The PDK used here is IHP SG13G2 with a modified .lib file: the timing, capacitance and power values were changed, while the .lef, .gds and wire RC files are unchanged. All results below are for the modified .lib, and differ from what the original PDK gives.

`config.mk`:
```
export PLATFORM = ihp-sg13g2
export DESIGN_NAME = pipe_reg_chain_flat
export DESIGN_NICKNAME = d
export VERILOG_FILES = /design/src/rtl/pipe_reg_chain_if.sv /design/src/rtl/pipe_reg_chain.sv /design/src/flat_wrapper.sv
export SDC_FILE = /design/constraint.sdc
export NUM_CORES = 1
export LEC_CHECK = 0
export BUFFER_PORTS_ARGS = -buffer_cell sg13g2_buf_2
export CORE_MARGIN = 22
export CORE_UTILIZATION = 50
export CTS_CLUSTER_DIAMETER = 120
export CTS_CLUSTER_SIZE = 5
export DETAILED_ROUTE_END_ITERATION = 12
export LIB_FILES = /design/modified/sg13g2_stdcell_typ_1p20V_25C.lib
export PLACE_DENSITY = 0.75
export SLEW_MARGIN = 30
export SYNTH_ARGS = -nofsm -noshare
export SYNTH_HDL_FRONTEND = slang
export SYNTH_SLANG_ARGS = --single-unit
```
`constraint.sdc`:
```
create_clock -name clk -period 0.97 [get_ports clk]
set_input_delay 0.097 -clock clk [delete_from_list [all_inputs] [get_ports clk]]
set_output_delay 0.097 -clock clk [all_outputs]
set_load 0.01 [all_outputs]
```
`src/rtl/pipe_reg_chain_if.sv`:
```
// Handshake bundle for pipe_reg_chain: upstream and downstream valid/ready/data.
// The master side drives the upstream beat and downstream ready. The slave side is the chain itself.
interface pipe_reg_chain_if #(
  parameter int DATA_W = 8
);
  logic              in_valid;
  logic              in_ready;
  logic [DATA_W-1:0] in_data;
  logic              out_valid;
  logic              out_ready;
  logic [DATA_W-1:0] out_data;

  modport master (
    output in_valid,
    output in_data,
    output out_ready,
    input  in_ready,
    input  out_valid,
    input  out_data
  );

  modport slave (
    input  in_valid,
    input  in_data,
    input  out_ready,
    output in_ready,
    output out_valid,
    output out_data
  );
endinterface

```
`src/rtl/pipe_reg_chain.sv`:
```
// Parametrised delay chain. Every REG_INTERVAL-th level is a valid/ready register stage, and empty stages collapse.
// Supports synchronous flush, global enable gating, and an occupancy count of the valid stages.
module pipe_reg_chain #(
  parameter int                DATA_W       = 8,
  parameter int                LEVELS       = 8,
  parameter int                REG_INTERVAL = 2,
  parameter logic [DATA_W-1:0] RESET_DATA   = '0,
  localparam int NREG  = (REG_INTERVAL == 0) ? 0 : (LEVELS + REG_INTERVAL - 1) / REG_INTERVAL,
  localparam int OCC_W = (NREG == 0) ? 1 : $clog2(NREG + 1)
) (
  input  logic             clk,
  input  logic             rst_n,
  input  logic             en,
  input  logic             flush,
  pipe_reg_chain_if.slave  bus,
  output logic [OCC_W-1:0] occ
);

  logic gate;
  assign gate = en & ~flush;

  if (NREG == 0) begin : g_wire
    assign bus.out_data  = bus.in_data;
    assign bus.out_valid = bus.in_valid & gate;
    assign bus.in_ready  = bus.out_ready & gate;
    assign occ           = '0;
  end else begin : g_reg
    logic [NREG-1:0]   v;
    logic [DATA_W-1:0] d  [NREG];
    logic [NREG-1:0]   vp;
    logic [DATA_W-1:0] dp [NREG];
    logic [NREG-1:0]   r;
    logic              all_full;

    // r[s] = ~v[s] | r[s+1] unrolled: a stage may load when any stage at or downstream of it
    // is empty, or when the sink takes a beat.
    always_comb begin
      all_full = 1'b1;
      r        = '0;
      for (int s = NREG - 1; s >= 0; s--) begin
        all_full = all_full & v[s];
        r[s]     = bus.out_ready | ~all_full;
      end
    end

    always_comb begin
      vp[0] = bus.in_valid;
      dp[0] = bus.in_data;
      for (int s = 1; s < NREG; s++) begin
        vp[s] = v[s-1];
        dp[s] = d[s-1];
      end
    end

    always_ff @(posedge clk or negedge rst_n) begin
      if (!rst_n) begin
        v <= '0;
        for (int s = 0; s < NREG; s++) d[s] <= RESET_DATA;
      end else if (flush) begin
        v <= '0;
      end else if (en) begin
        for (int s = 0; s < NREG; s++) begin
          if (r[s]) begin
            v[s] <= vp[s];
            if (vp[s]) d[s] <= dp[s];
          end
        end
      end
    end

    always_comb begin
      occ = '0;
      for (int s = 0; s < NREG; s++) occ = occ + OCC_W'(v[s]);
    end

    assign bus.in_ready  = r[0] & gate;
    assign bus.out_valid = v[NREG-1] & gate;
    assign bus.out_data  = d[NREG-1];
  end

endmodule

```
`src/flat_wrapper.sv`:
```
// flat-port wrapper written by rule: the top's interface ports become plain ports
module pipe_reg_chain_flat 
#(
  parameter int                DATA_W       = 8,
  parameter int                LEVELS       = 8,
  parameter int                REG_INTERVAL = 2,
  parameter logic [DATA_W-1:0] RESET_DATA   = '0,
  localparam int NREG  = (REG_INTERVAL == 0) ? 0 : (LEVELS + REG_INTERVAL - 1) / REG_INTERVAL,
  localparam int OCC_W = (NREG == 0) ? 1 : $clog2(NREG + 1)
)
  (clk, rst_n, en, flush, occ, bus_in_valid, bus_in_data, bus_out_ready, bus_in_ready, bus_out_valid, bus_out_data);
  pipe_reg_chain_if #(.DATA_W(DATA_W)) bus_i ();
  input  logic clk;
  input  logic rst_n;
  input  logic en;
  input  logic flush;
  output logic [OCC_W-1:0] occ;
  input wire logic [$bits(bus_i.in_valid)-1:0] bus_in_valid;
  input wire logic [$bits(bus_i.in_data)-1:0] bus_in_data;
  input wire logic [$bits(bus_i.out_ready)-1:0] bus_out_ready;
  output wire logic [$bits(bus_i.in_ready)-1:0] bus_in_ready;
  output wire logic [$bits(bus_i.out_valid)-1:0] bus_out_valid;
  output wire logic [$bits(bus_i.out_data)-1:0] bus_out_data;
  assign bus_i.in_valid = bus_in_valid;
  assign bus_i.in_data = bus_in_data;
  assign bus_i.out_ready = bus_out_ready;
  assign bus_in_ready = bus_i.in_ready;
  assign bus_out_valid = bus_i.out_valid;
  assign bus_out_data = bus_i.out_data;
  pipe_reg_chain #(.DATA_W(DATA_W), .LEVELS(LEVELS), .REG_INTERVAL(REG_INTERVAL), .RESET_DATA(RESET_DATA)) u_core (.clk(clk), .rst_n(rst_n), .en(en), .flush(flush), .bus(bus_i), .occ(occ));
endmodule
```
`ihp-sg13g2_excerpts/config.mk`:
```
# Excerpt of ihp-sg13g2/config.mk
# The design's config.mk overrides what is set with ?=.
export DONT_USE_CELLS += \
sg13g2_lgcp_1 \
sg13g2_sighold \
sg13g2_slgcp_1 \
sg13g2_dfrbp_2
export IO_PLACER_V ?= Metal2
export IO_PLACER_H ?= Metal3
export CORE_MARGIN ?= 17.5
export PLACE_DENSITY ?= 0.65
export MIN_ROUTING_LAYER    ?= Metal2
export MAX_ROUTING_LAYER    ?= Metal5
```
`ihp-sg13g2_excerpts/tech.lef`:
```
# Excerpt of ihp-sg13g2/lef/sg13g2_tech.lef
LAYER Metal2
  TYPE ROUTING ;
  DIRECTION VERTICAL ;
  PITCH 0.48 ;
  WIDTH 0.20 ;
END Metal2
LAYER Metal3
  TYPE ROUTING ;
  DIRECTION HORIZONTAL ;
  PITCH 0.42 ;
  WIDTH 0.20 ;
END Metal3
LAYER Metal4
  TYPE ROUTING ;
  DIRECTION VERTICAL ;
  PITCH 0.48 ;
  WIDTH 0.20 ;
END Metal4
LAYER Metal5
  TYPE ROUTING ;
  DIRECTION HORIZONTAL ;
  PITCH 0.42 ;
  WIDTH 0.20 ;
END Metal5
# Excerpt of ihp-sg13g2/lef/sg13g2_stdcell.lef
SITE CoreSite
  CLASS CORE ;
  SIZE 0.48 BY 3.78 ;
END CoreSite
```
`ihp-sg13g2_excerpts/setRC.tcl`:
```
# Excerpt of ihp-sg13g2/setRC.tcl
# kohm/um and pF/um, for estimates until the routed wires are extracted.
set_layer_rc -layer Metal2 -resistance 2.53519E-03 -capacitance 1.69121E-04
set_layer_rc -layer Metal3 -resistance 1.54329E-03 -capacitance 1.82832E-04
set_layer_rc -layer Metal4 -resistance 6.31424E-04 -capacitance 1.66454E-04
set_layer_rc -layer Metal5 -resistance 6.84051E-04 -capacitance 8.57431E-05
set_wire_rc -signal -resistance 2.07259E-03 -capacitance 1.73072E-04
set_wire_rc -clock -resistance 2.48603E-03 -capacitance 1.44812E-04
```
`ihp-sg13g2_excerpts/modified/cells.lib`:
```
/* modified .lib: these are not the original PDK's values */
/* Excerpt of the modified library that the flow read. Cells: for some kinds of gate, the type with
   the most instances after synthesis of run 1. Some cells of the worst setup path after synthesis
   of run 1 are included. Delay tables are given for some arcs of that path, cut to the rows and
   columns near its slews and loads. Where several tables fit an arc's edges, the slowest sets its
   delay; tables that set no delay on this path are left out. The other tables are samples, cut to
   their first index points. Other cells, attributes and tables are omitted. */
/* /design/modified/sg13g2_stdcell_typ_1p20V_25C.lib (modified) */
library (sg13g2_stdcell_typ_1p20V_25C) {
  delay_model : table_lookup;
  capacitive_load_unit (1,pf);
  leakage_power_unit : "1pW";
  time_unit : "1ns";
  voltage_unit : "1V";
  nom_voltage : 1.2;
  power_lut_template (POWER_7x7ds1) {
    variable_1 : input_transition_time;
    variable_2 : total_output_net_capacitance;
  }
  lu_table_template (TIMING_DELAY_7x7ds1) {
    variable_1 : input_net_transition;
    variable_2 : total_output_net_capacitance;
  }
  power_lut_template (passive_POWER_7x1ds1) {
    variable_1 : input_transition_time;
  }
  cell (sg13g2_a21oi_1) {
    area : 9.072;
    cell_leakage_power : 191.177;
    pin (Y) {
      direction : "output";
      function : "!((A1*A2)+B1)";
    }
    pin (A1) {
      direction : "input";
      capacitance : 0.00289336;
    }
    pin (A2) {
      direction : "input";
      capacitance : 0.00292751;
    }
    pin (B1) {
      direction : "input";
      capacitance : 0.00276316;
    }
  }
  cell (sg13g2_a21oi_2) {
    area : 14.5152;
    pin (Y) {
      direction : "output";
      function : "!((A1*A2)+B1)";
      timing () {
        related_pin : "A2";
        timing_sense : negative_unate;
        timing_type : combinational;
        cell_fall (TIMING_DELAY_7x7ds1) {
          index_1 ("0.0186, 0.0966");
          index_2 ("0.001, 0.0468");
          values ( \
            "0.0244351, 0.082755", \
            "0.0412203, 0.105187" \
          );
        }
      }
    }
    pin (A1) {
      direction : "input";
      capacitance : 0.00558052;
    }
    pin (A2) {
      direction : "input";
      capacitance : 0.00583707;
    }
    pin (B1) {
      direction : "input";
      capacitance : 0.00541451;
    }
  }
  cell (sg13g2_and2_1) {
    area : 9.072;
    cell_leakage_power : 276.596;
    pin (X) {
      direction : "output";
      function : "(A*B)";
      timing () {
        related_pin : "A";
        timing_sense : positive_unate;
        timing_type : combinational;
        cell_rise (TIMING_DELAY_7x7ds1) {
          index_1 ("0.0186, 0.0966, 0.174");
          index_2 ("0.001, 0.0234, 0.039");
          values ( \
            "0.0417674, 0.0851017, 0.112635", \
            "0.0620469, 0.105994, 0.133479", \
            "0.0753549, 0.119823, 0.14745" \
          );
        }
      }
    }
    pin (A) {
      direction : "input";
      capacitance : 0.00251713;
    }
    pin (B) {
      direction : "input";
      capacitance : 0.00251076;
    }
  }
  cell (sg13g2_buf_1) {
    area : 7.2576;
    cell_leakage_power : 265.864;
    pin (X) {
      direction : "output";
      function : "A";
      internal_power () {
        related_pin : "A";
        rise_power (POWER_7x7ds1) {
          index_1 ("0.0186, 0.0966");
          index_2 ("0.001, 0.0234, 0.039");
          values ( \
            "0.00428582, 0.00459332, 0.00458542", \
            "0.00408229, 0.00433433, 0.00439193" \
          );
        }
      }
    }
    pin (A) {
      direction : "input";
      capacitance : 0.0026029;
    }
  }
  cell (sg13g2_buf_8) {
    area : 23.5872;
    pin (X) {
      direction : "output";
      function : "A";
      timing () {
        related_pin : "A";
        timing_sense : positive_unate;
        timing_type : combinational;
        cell_fall (TIMING_DELAY_7x7ds1) {
          index_1 ("0.0186, 0.0966, 0.174");
          index_2 ("0.001, 0.1872");
          values ( \
            "0.0390853, 0.0797221", \
            "0.0621228, 0.10351", \
            "0.0774609, 0.120189" \
          );
        }
      }
    }
    pin (A) {
      direction : "input";
      capacitance : 0.00985065;
    }
  }
  cell (sg13g2_dfrbpq_1) {
    area : 48.9888;
    cell_leakage_power : 750.459;
    pin (Q) {
      direction : "output";
      function : "IQ";
      timing () {
        related_pin : "CLK";
        timing_sense : non_unate;
        timing_type : rising_edge;
        cell_rise (TIMING_DELAY_7x7ds1) {
          index_1 ("0.0186, 0.0966, 0.174");
          index_2 ("0.0234, 0.039, 0.0648");
          values ( \
            "0.148443, 0.177464, 0.225617", \
            "0.174, 0.2031, 0.251013", \
            "0.191118, 0.22021, 0.268115" \
          );
        }
      }
    }
    pin (CLK) {
      direction : "input";
      capacitance : 0.00252041;
      internal_power () {
        rise_power (passive_POWER_7x1ds1) {
          index_1 ("0.0186, 0.0966, 0.174");
          values ( \
            "0.0125934, 0.012153, 0.0121831" \
          );
        }
      }
    }
    pin (D) {
      direction : "input";
      capacitance : 0.00129185;
    }
    pin (RESET_B) {
      direction : "input";
      capacitance : 0.00462886;
    }
    ff (IQ,IQN) {
      clear : "RESET_B'";
      clocked_on : "CLK";
      next_state : "D";
    }
  }
  cell (sg13g2_inv_1) {
    area : 5.4432;
    cell_leakage_power : 142.387;
    pin (Y) {
      direction : "output";
      function : "!(A)";
    }
    pin (A) {
      direction : "input";
      capacitance : 0.00272408;
    }
  }
  cell (sg13g2_inv_2) {
    area : 7.2576;
    pin (Y) {
      direction : "output";
      function : "!(A)";
      timing () {
        related_pin : "A";
        timing_sense : negative_unate;
        timing_type : combinational;
        cell_rise (TIMING_DELAY_7x7ds1) {
          index_1 ("0.0186, 0.0966");
          index_2 ("0.001, 0.0468, 0.078");
          values ( \
            "0.0114444, 0.0539533, 0.0816314", \
            "0.0215446, 0.0810982, 0.109886" \
          );
        }
      }
    }
    pin (A) {
      direction : "input";
      capacitance : 0.00539114;
    }
  }
  cell (sg13g2_mux2_1) {
    area : 18.144;
    cell_leakage_power : 502.532;
    pin (X) {
      direction : "output";
      function : "(!S*A0)+(S*A1)";
      timing () {
        related_pin : "S";
        timing_sense : negative_unate;
        timing_type : combinational;
        when : "(A0 * !A1)";
        cell_rise (TIMING_DELAY_7x7ds1) {
          index_1 ("0.0186, 0.0966, 0.174");
          index_2 ("0.001, 0.0234, 0.039");
          values ( \
            "0.0658703, 0.105338, 0.130238", \
            "0.0848519, 0.124379, 0.149286", \
            "0.0966566, 0.136169, 0.161031" \
          );
        }
      }
      internal_power () {
        related_pin : "S";
        rise_power (POWER_7x7ds1) {
          index_1 ("0.0186, 0.0966");
          index_2 ("0.001, 0.0234, 0.039");
          values ( \
            "0.00925831, 0.00964652, 0.00967457", \
            "0.00916514, 0.00953366, 0.00959323" \
          );
        }
      }
    }
    pin (A0) {
      direction : "input";
      capacitance : 0.00305861;
    }
    pin (A1) {
      direction : "input";
      capacitance : 0.00317307;
    }
    pin (S) {
      direction : "input";
      capacitance : 0.00555534;
    }
  }
  cell (sg13g2_nand3b_1) {
    area : 12.7008;
    cell_leakage_power : 271.738;
    pin (Y) {
      direction : "output";
      function : "!(!A_N*B*C)";
    }
    pin (A_N) {
      direction : "input";
      capacitance : 0.00224479;
    }
    pin (B) {
      direction : "input";
      capacitance : 0.00300282;
    }
    pin (C) {
      direction : "input";
      capacitance : 0.00301974;
    }
  }
  cell (sg13g2_nand4_1) {
    area : 10.8864;
    pin (Y) {
      direction : "output";
      function : "!(A*B*C*D)";
      timing () {
        related_pin : "D";
        timing_sense : negative_unate;
        timing_type : combinational;
        cell_fall (TIMING_DELAY_7x7ds1) {
          index_1 ("0.0186, 0.0966");
          index_2 ("0.001, 0.0234");
          values ( \
            "0.0522625, 0.164361", \
            "0.0685402, 0.182691" \
          );
        }
      }
    }
    pin (A) {
      direction : "input";
      capacitance : 0.00289974;
    }
    pin (B) {
      direction : "input";
      capacitance : 0.00304044;
    }
    pin (C) {
      direction : "input";
      capacitance : 0.00305936;
    }
    pin (D) {
      direction : "input";
      capacitance : 0.00302933;
    }
  }
  cell (sg13g2_nor2b_1) {
    area : 9.072;
    cell_leakage_power : 294.383;
    pin (Y) {
      direction : "output";
      function : "!(A+!B_N)";
      timing () {
        related_pin : "A";
        timing_sense : negative_unate;
        timing_type : combinational;
        cell_rise (TIMING_DELAY_7x7ds1) {
          index_1 ("0.0186, 0.0966, 0.174");
          index_2 ("0.001, 0.0234, 0.039");
          values ( \
            "0.0173078, 0.0823631, 0.126545", \
            "0.0285445, 0.0996464, 0.143885", \
            "0.034602, 0.116033, 0.160969" \
          );
        }
      }
    }
    pin (A) {
      direction : "input";
      capacitance : 0.00277731;
    }
    pin (B_N) {
      direction : "input";
      capacitance : 0.00215263;
    }
  }
  cell (sg13g2_o21ai_1) {
    area : 9.072;
    cell_leakage_power : 273.542;
    pin (Y) {
      direction : "output";
      function : "!((A1+A2)*B1)";
      timing () {
        related_pin : "A1";
        timing_sense : negative_unate;
        timing_type : combinational;
        cell_rise (TIMING_DELAY_7x7ds1) {
          index_1 ("0.0186, 0.0966, 0.174");
          index_2 ("0.001, 0.0234");
          values ( \
            "0.0374312, 0.125231", \
            "0.053395, 0.143378", \
            "0.063775, 0.158908" \
          );
        }
      }
    }
    pin (A1) {
      direction : "input";
      capacitance : 0.0030344;
    }
    pin (A2) {
      direction : "input";
      capacitance : 0.00300654;
    }
    pin (B1) {
      direction : "input";
      capacitance : 0.00288867;
    }
  }
  cell (sg13g2_or2_2) {
    area : 10.8864;
    cell_leakage_power : 302.614;
    pin (X) {
      direction : "output";
      function : "(A+B)";
      timing () {
        related_pin : "A";
        timing_sense : positive_unate;
        timing_type : combinational;
        cell_rise (TIMING_DELAY_7x7ds1) {
          index_1 ("0.0186, 0.0966");
          index_2 ("0.001, 0.0468");
          values ( \
            "0.0479357, 0.0994946", \
            "0.0778478, 0.12996" \
          );
        }
      }
    }
    pin (A) {
      direction : "input";
      capacitance : 0.00321748;
    }
    pin (B) {
      direction : "input";
      capacitance : 0.00299156;
    }
  }
  cell (sg13g2_xnor2_1) {
    area : 14.5152;
    cell_leakage_power : 229.825;
    pin (Y) {
      direction : "output";
      function : "!(A^B)";
      timing () {
        related_pin : "A";
        timing_sense : non_unate;
        timing_type : combinational;
        cell_rise (TIMING_DELAY_7x7ds1) {
          index_1 ("0.0186, 0.0966, 0.174");
          index_2 ("0.001, 0.0234");
          values ( \
            "0.0304618, 0.104392", \
            "0.0458852, 0.122406", \
            "0.0554664, 0.137966" \
          );
        }
      }
    }
    pin (A) {
      direction : "input";
      capacitance : 0.00528448;
    }
    pin (B) {
      direction : "input";
      capacitance : 0.00478301;
    }
  }
}
```
(results with the modified .lib)
; The excerpt's cells in the synthesized netlist of run 1
[synth_cell_usage]
columns = cell_type, count, total_area_um2
row1 = dfrbpq_1, 36, 1763.6
row2 = mux2_1, 32, 580.6
row3 = buf_1, 8, 58.1
row4 = inv_1, 5, 27.2
row5 = a21oi_1, 4, 36.3
row6 = nand3b_1, 3, 38.1
row7 = nor2b_1, 3, 27.2
row8 = xnor2_1, 2, 29.0
row9 = and2_1, 2, 18.1
row10 = o21ai_1, 2, 18.1
row11 = buf_8, 1, 23.6
row12 = a21oi_2, 1, 14.5
row13 = nand4_1, 1, 10.9
row14 = or2_2, 1, 10.9
row15 = inv_2, 1, 7.3
row16 = types not in the excerpt (11), 18, 190.5
row17 = total, 120, 2854.0

; Cell delays on the worst setup path before layout of run 1
; OpenSTA, ideal clock, no wires.
[synth_launch]
path_kind = register -> register
launch_clock_arrival_ns = 0.0000
[synth_path_arcs]
columns = cell_type, arc, edges, input_slew_ns, output_load_pF, cell_delay_ns
row1 = dfrbpq_1, CLK->Q, rise->rise, 0.0000, 0.0282, 0.1513
row2 = nand4_1, D->Y, rise->fall, 0.0820, 0.0081, 0.1017
row3 = inv_2, A->Y, fall->rise, 0.0820, 0.0216, 0.0449
row4 = a21oi_2, A2->Y, rise->fall, 0.0388, 0.0097, 0.0401
row5 = buf_8, A->X, fall->fall, 0.0296, 0.0440, 0.0518
row6 = mux2_1, S->X, fall->rise, 0.0200, 0.0013, 0.0667
[synth_path_end]
t_arrival_ns = 0.4566
required_time_ns = 0.8938
setup_slack_ns = 0.4372

(results with the modified .lib)
==> results of run 1 <==
how the worst min path moves through the flow:
stage / to / depth (start not counted) / startpoint
2_1_floorplan: u_core.g_reg.v[0] / 1 / flush
3_3_place_gp: u_core.bus.out_data[5] / 1 / u_core.bus.out_data[5]
3_5_place_dp: u_core.bus.out_data[7] / 1 / u_core.bus.out_data[7]
4_1_cts: u_core.g_reg.v[1] / 2 / flush
5_1_grt: u_core.g_reg.v[0] / 2 / flush
6_report: u_core.g_reg.v[1] / 2 / flush
cell usage in the layout, fill, tap and decap left out, types with 3 or more instances in the layout:
| cell | instances |
|---|---|
| sg13g2_a21oi_1 | 4 |
| sg13g2_buf_1 | 11 |
| sg13g2_buf_2 | 26 |
| sg13g2_buf_4 | 9 |
| sg13g2_dfrbpq_1 | 36 |
| sg13g2_inv_1 | 5 |
| sg13g2_mux2_1 | 32 |
| sg13g2_nand2_1 | 3 |
| sg13g2_nand3b_1 | 3 |
| sg13g2_nor2_1 | 3 |
| sg13g2_nor2b_1 | 3 |
layer usage:
metal / global-route usage / vias to the layer above / routed length, um
Metal1: - / 498 / -
Metal2: 0.1039 / 368 / 2000
Metal3: 0.07181 / 4 / 1908
Metal4: 0 / 0 / 42
Metal5: 0 / - / 0
flip-flops by register name (all words and copies together), names as in the netlist:
register	count
u_core.g_reg.d	24
u_core.bus.out_data	8
u_core.g_reg.v	4
Yosys cell counts:
master / instances / area (sq um)
sg13g2_a22oi_1: 1 / 10.85
sg13g2_and2_1: 2 / 18.14
sg13g2_nand3_1: 1 / 9.072
sg13g2_buf_8: 1 / 23.59
sg13g2_o21ai_1: 2 / 18.14
sg13g2_buf_2: 3 / 27.22
sg13g2_a21oi_1: 4 / 36.29
sg13g2_xor2_1: 1 / 14.52
sg13g2_nand3b_1: 3 / 38.10
sg13g2_a21o_1: 2 / 25.40
sg13g2_or2_2: 1 / 10.89
sg13g2_nor4_2: 1 / 21.77
sg13g2_nor3_1: 1 / 9.072
sg13g2_nor2b_1: 3 / 27.22
sg13g2_mux2_1: 32 / 580.6
sg13g2_dfrbpq_1: 36 / 1764
sg13g2_nand2_1: 3 / 21.77
sg13g2_xnor2_1: 2 / 29.03
sg13g2_a221oi_1: 1 / 14.52
sg13g2_inv_2: 1 / 7.258
sg13g2_nand4_1: 1 / 10.89
sg13g2_buf_1: 8 / 58.06
sg13g2_nor2_1: 3 / 21.77
sg13g2_a21oi_2: 1 / 14.52
sg13g2_inv_1: 5 / 27.22
sg13g2_buf_4: 1 / 14.52
cells by family (layout without fill, tap and decap cells):
group	Yosys count	after routing	synth area share
AND/OR/NAND/NOR	19	19	0.06612
AO/OA/AOI/OAI	11	11	0.04195
multiplexers	32	32	0.2034
XOR/XNOR	3	3	0.01526
buffers and inverters	19	52	0.05531
flip-flops	36	36	0.6179
report_power, final:
part           switching, mW  internal, mW  total [mW]
logic                 0.0680         0.151       0.219
registers             0.0899          2.68        2.77
clock network          0.316         0.290       0.607
cell type report:
type,count,area (sq um),area share
repair buffers,33,286.7,0.09023
multi-input cells,65,932.6,0.2935
clock buffers,13,159.7,0.05026
flip-flops and latches,36,1764,0.5551
inverters,6,34.47,0.01085
==> flow_summary.yaml, run 1 <==
status:
  status: "finished, final reports clean"
placement:
  placed_cells: 140
  postPlaceCellArea_sq_um: 3017
  preCtsSetupSlack_ps: 248.7
  rd_place_congestion: 0.5032
  post-dp-hpwl_mm: 3.067
  portBuffers: 26
hold_path:
  worst_hold_path_type: "primary input to flip-flop"
sta:
  finalWorstSetupSlack_ps: 282.8
  fin_tns_setup_ps: 0
  rsz0062_at_grt: "false"
  fmax_mhz: 1455
  timing.final.hold_violations: 0
  minimum_period_implied_by_the_final_worst_setup_slack_ps: 687.2
  final-setup-viol-count: 0
  max_slew.worst_pin.slew_ps: 296.7
  drv_fanout: 0
  timing.max_slew.rel_slack: 0.8817
  worst_skew_ps: 3.401
  timing_max_transition_violations_final: 0
  share_of_the_clock_period_used_by_the_worst_path_after_layout: 0.7085
  final.hold.worst_slack_ps: 71.95
clock_network:
  cts_setup_buffers: 0
  ctsResizeCount: 0
  clkSinkCount: 36
  clock_tree.buffer_depth: 2
  ctsHtreeMaxLevel: 3
  worst_setup_hold_path_clk_slew_ps: 20
  cts_tree: "built"
  clk_root_buffer_cell: "sg13g2_buf_4"
  postCtsHoldBufs: 0
  cts_inserted_buffers: 9
  clock_latency_ps: 130
floorplanning:
  core.rowCount: 19
  n_tap_cell: 0
  io_pins: 27
  dieWidth_um: 119.6
  design.core.area_sq_um: 5412
  die_area_sq_um: 14290
  die_h_um: 119.6
  initial_utilization: 0.5273
setup_path:
  crit_end: "u_core.g_reg.d[12]"
  worstSetupStartpoint: "u_core.g_reg.v[2]"
  arrival_ps: 740
  critical_path.cell_chain: "buf_1 -> nand3b_1 -> nand3_1 -> mux2_1"
  cp_top_family: "simple AND/OR/NAND/NOR gates"
  timing.critical_path.fanout_max: 8
  r2r_setup_slack_ps: 280
  rr_endpoint: "u_core.g_reg.d[12]"
  critical_r2r_launch: "u_core.g_reg.v[2]"
  cp.depth: 4
  cp.required_ps: 1020
  cp_slowest_cell: "sg13g2_nand3_1"
  element_type_at_the_critical_path_end: "flip-flop"
  worstSetupStartpointType: "flip-flop"
  cpPeakStageDelay_ps: 250
  critical_setup_path_class: "flip-flop to flip-flop"
  rr_worst_depth: 4
  worstPathBufferInverterCount: 1
layout:
  post_route_cells_drive_above_1_share: 0.2549
  layout.core_utilization: 0.5870
  finish.net_count: 165
  final.fill_count: 282
  final_cells: 153
  final_design_area_no_fill_sq_um: 3177
  area.growth.synth_to_final_pct: 11.32
  antenna_cells: 0
routing:
  detail_route.wl_per_cell_um: 25.83
  dr_total_vias: 870
  average_via_count_per_standard_cell: 5.686
  remaining_number_of_nets_flagged_by_the_antenna_check_after_routing: 0
  post-route-drc-count: 0
  route.final.wire_length_mm: 3.952
  drt_pass1_iterations: 4
  drt-initial-drc-count: 39
power:
  cellPowerDensity_nw_per_um2: 1131
  vdd_ir_drop_max_mv: 5.487
  p_total_mw: 3.593
  total_leakage_power_nw: 255.1
global_route:
  antenna_found_initial: 0
  overflow: 0
  grt_start_max_net_pins: 9
  first_global_vias: 951
  groute.usage.overall: 0.04294
  grt_first_pass_wirelength_mm: 6.343
logic_synthesis:
  netlist_instances: 120
  number_of_distinct_standard_cells_referenced_by_the_synthesized_netlist: 26
  seq_area_frac_synth: 0.6179
  syn_area_sq_um: 2854
  syn_nets: 134
  yosys_warnings: 1
  syn-mean-instance-area_sq_um: 23.78
  postSynthRegisterBits: 36
flow_run:
  cap_violations: 0
Power figures use the tool's default switching activity.
==> run 2: changes to the inputs <==
clock period = 0.8 ns   (was 0.97 ns; I/O delays follow)
(results with the modified .lib)
==> run 2 against run 1 <==
  * Register-to-register slack worse by 110 ps
  * Clock-buffer cell count did not move
  * Worst setup slack worse by 130 ps
  * Non-clock buffer count rose by 3
  * Global-route usage is 0.35 points lower
  * Design area up 0.69%
  * Largest cell class unchanged
  * Largest power group unchanged
==> flow_summary.yaml, run 2 (same netlist as run 1, synthesis figures left out) <==
status:
  status: "finished, final reports clean"
setup_path:
  crit_end: "bus_in_ready"
  rr_worst_depth: 3
  element_type_at_the_critical_path_end: "output pin"
  worstSetupStartpoint: "u_core.g_reg.v[3]"
  worstSetupStartpointType: "flip-flop"
  cp.required_ps: 720
  critical_setup_path_class: "flip-flop to output pin"
  critical_r2r_launch: "u_core.g_reg.v[3]"
  arrival_ps: 570
  r2r_setup_slack_ps: 170
  rr_endpoint: "u_core.g_reg.d[15]"
  timing.critical_path.fanout_max: 8
clock_network:
  ctsResizeCount: 0
  worst_setup_hold_path_clk_slew_ps: 20
  clk_root_buffer_cell: "sg13g2_buf_4"
  cts_setup_buffers: 0
  cts_inserted_buffers: 9
  clkSinkCount: 36
  clock_latency_ps: 120
  cts_tree: "built"
  postCtsHoldBufs: 0
  ctsHtreeMaxLevel: 3
  clock_tree.buffer_depth: 2
floorplanning:
  io_pins: 27
  die_h_um: 119.6
  dieWidth_um: 119.6
  core.rowCount: 19
  die_area_sq_um: 14290
  n_tap_cell: 0
  initial_utilization: 0.5273
  design.core.area_sq_um: 5412
routing:
  dr_total_vias: 906
  remaining_number_of_nets_flagged_by_the_antenna_check_after_routing: 0
  route.final.wire_length_mm: 3.789
  metal3WireLength_mm: 1.816
  drt_pass1_iterations: 4
  wl_metal2_mm: 1.955
  post-route-drc-count: 0
  wl_metal4_um: 18
  average_via_count_per_standard_cell: 5.808
  detail_route.wl_per_cell_um: 24.29
  drt-initial-drc-count: 19
layout:
  multi_input_comb_area_sq_um: 932.6
  regMostFlops: "u_core.g_reg.d"
  mostFrequentLayoutCell: "sg13g2_dfrbpq_1"
  post_route_cells_drive_above_1_share: 0.2500
  finish.net_count: 168
  antenna_cells: 0
  area.growth.synth_to_final_pct: 12.08
  layout.core_utilization: 0.5910
  ff_latch_area_sq_um: 1764
  most-common-layout-cells: "36 x sg13g2_dfrbpq_1, 32 x sg13g2_mux2_1, 26 x sg13g2_buf_2"
  final.fill_count: 263
  final_cells: 156
  largest_register_ff_count: 24
power:
  cellPowerDensity_nw_per_um2: 1354
  internal_power_mw: 3.782
  total_leakage_power_nw: 261.4
  p_switching_mw: 0.5494
  vdd_ir_drop_max_mv: 9.270
  clkPwrFrac: 0.165
  power.share.switching: 0.1268
  p_total_mw: 4.331
  share_seq_of_total_power: 0.774
  comb_power_share: 0.061
global_route:
  groute.layer.metal2.usage: 0.09275
  first_global_vias: 991
  groute.usage.overall: 0.03945
  busiest_layer: "Metal2"
  metal3_usage: 0.06802
  groute.layer.metal4.usage: 0
  grt_first_pass_wirelength_mm: 6.120
  overflow: 0
  grt_start_max_net_pins: 9
  antenna_found_initial: 0
sta:
  fmax_mhz: 1538
  rsz0062_at_grt: "false"
  finalWorstSetupSlack_ps: 149.8
  final-setup-viol-count: 0
  worst_skew_ps: 1.924
  fin_tns_setup_ps: 0
  max_slew.worst_pin.slew_ps: 275.1
  timing.final.hold_violations: 0
  share_of_the_clock_period_used_by_the_worst_path_after_layout: 0.8127
  timing_max_transition_violations_final: 0
  drv_fanout: 0
  minimum_period_implied_by_the_final_worst_setup_slack_ps: 650.2
  timing.max_slew.rel_slack: 0.8903
placement:
  rd_place_congestion: 0.5013
  post-dp-hpwl_mm: 3.018
  placed_cells: 143
  preCtsSetupSlack_ps: 170.6
  portBuffers: 26
hold_path:
  worst_hold_path_type: "primary input to flip-flop"
flow_run:
  cap_violations: 0
==> run 2: cell types whose count changed in the layout (fill, tap and decap cells not counted) <==
| cell | change |
|---|---|
| sg13g2_buf_1 | +3 |
==> run 2: how the worst min path moves through the flow <==
stage          startpoint                 to  slack, ps  cells after the start
2_1_floorplan       flush  u_core.g_reg.v[0]        110                      1
3_3_place_gp        flush  u_core.g_reg.v[3]        180                      2
3_5_place_dp        flush  u_core.g_reg.v[3]        180                      2
4_1_cts             flush  u_core.g_reg.v[3]         50                      2
5_1_grt             flush  u_core.g_reg.v[3]         50                      2
6_report            flush  u_core.g_reg.v[3]         60                      2
==> run 2: routing by layer <==
metal	vias to the layer above	share of wire
Metal1	505	-
Metal2	393	0.52
Metal3	8	0.48
Metal4	0	0.0048
Metal5	-	0
==> run 2: power groups by stage <==
stage | logic (mW) | clock network, mW | registers [mW]
3_5_place_dp | 0.267 | 0 | 3.38
6_report | 0.266 | 0.713 | 3.35
4_1_cts | 0.269 | 0.741 | 3.36
3_3_place_gp | 0.260 | 0 | 3.37
5_1_grt | 0.294 | 0.814 | 3.39
2_1_floorplan | 0.206 | 0 | 3.34
==> run 2: layout make-up <==
type | instances | share of cell area
clock buffers | 13 | 0.04991
inverters | 6 | 0.01078
multi-input cells | 65 | 0.2915
flip-flops and latches | 36 | 0.5513
repair buffers | 36 | 0.09643
==> run 2: stage by stage <==
stage	cell area (sq um)	hold slack, ps
after CTS	3199	52.51
final	3199	58.27
after detailed placement	3039	184.9
after global routing	3199	47.71
after global placement	3039	178.2
after floorplan	2854	112.4
==> run 2: critical path, cell delays in order (launching register included) <==
cell and delay, ps:
sg13g2_dfrbpq_1 170, sg13g2_nand4_1 120, sg13g2_o21ai_1 80, sg13g2_inv_1 30, sg13g2_buf_2 50
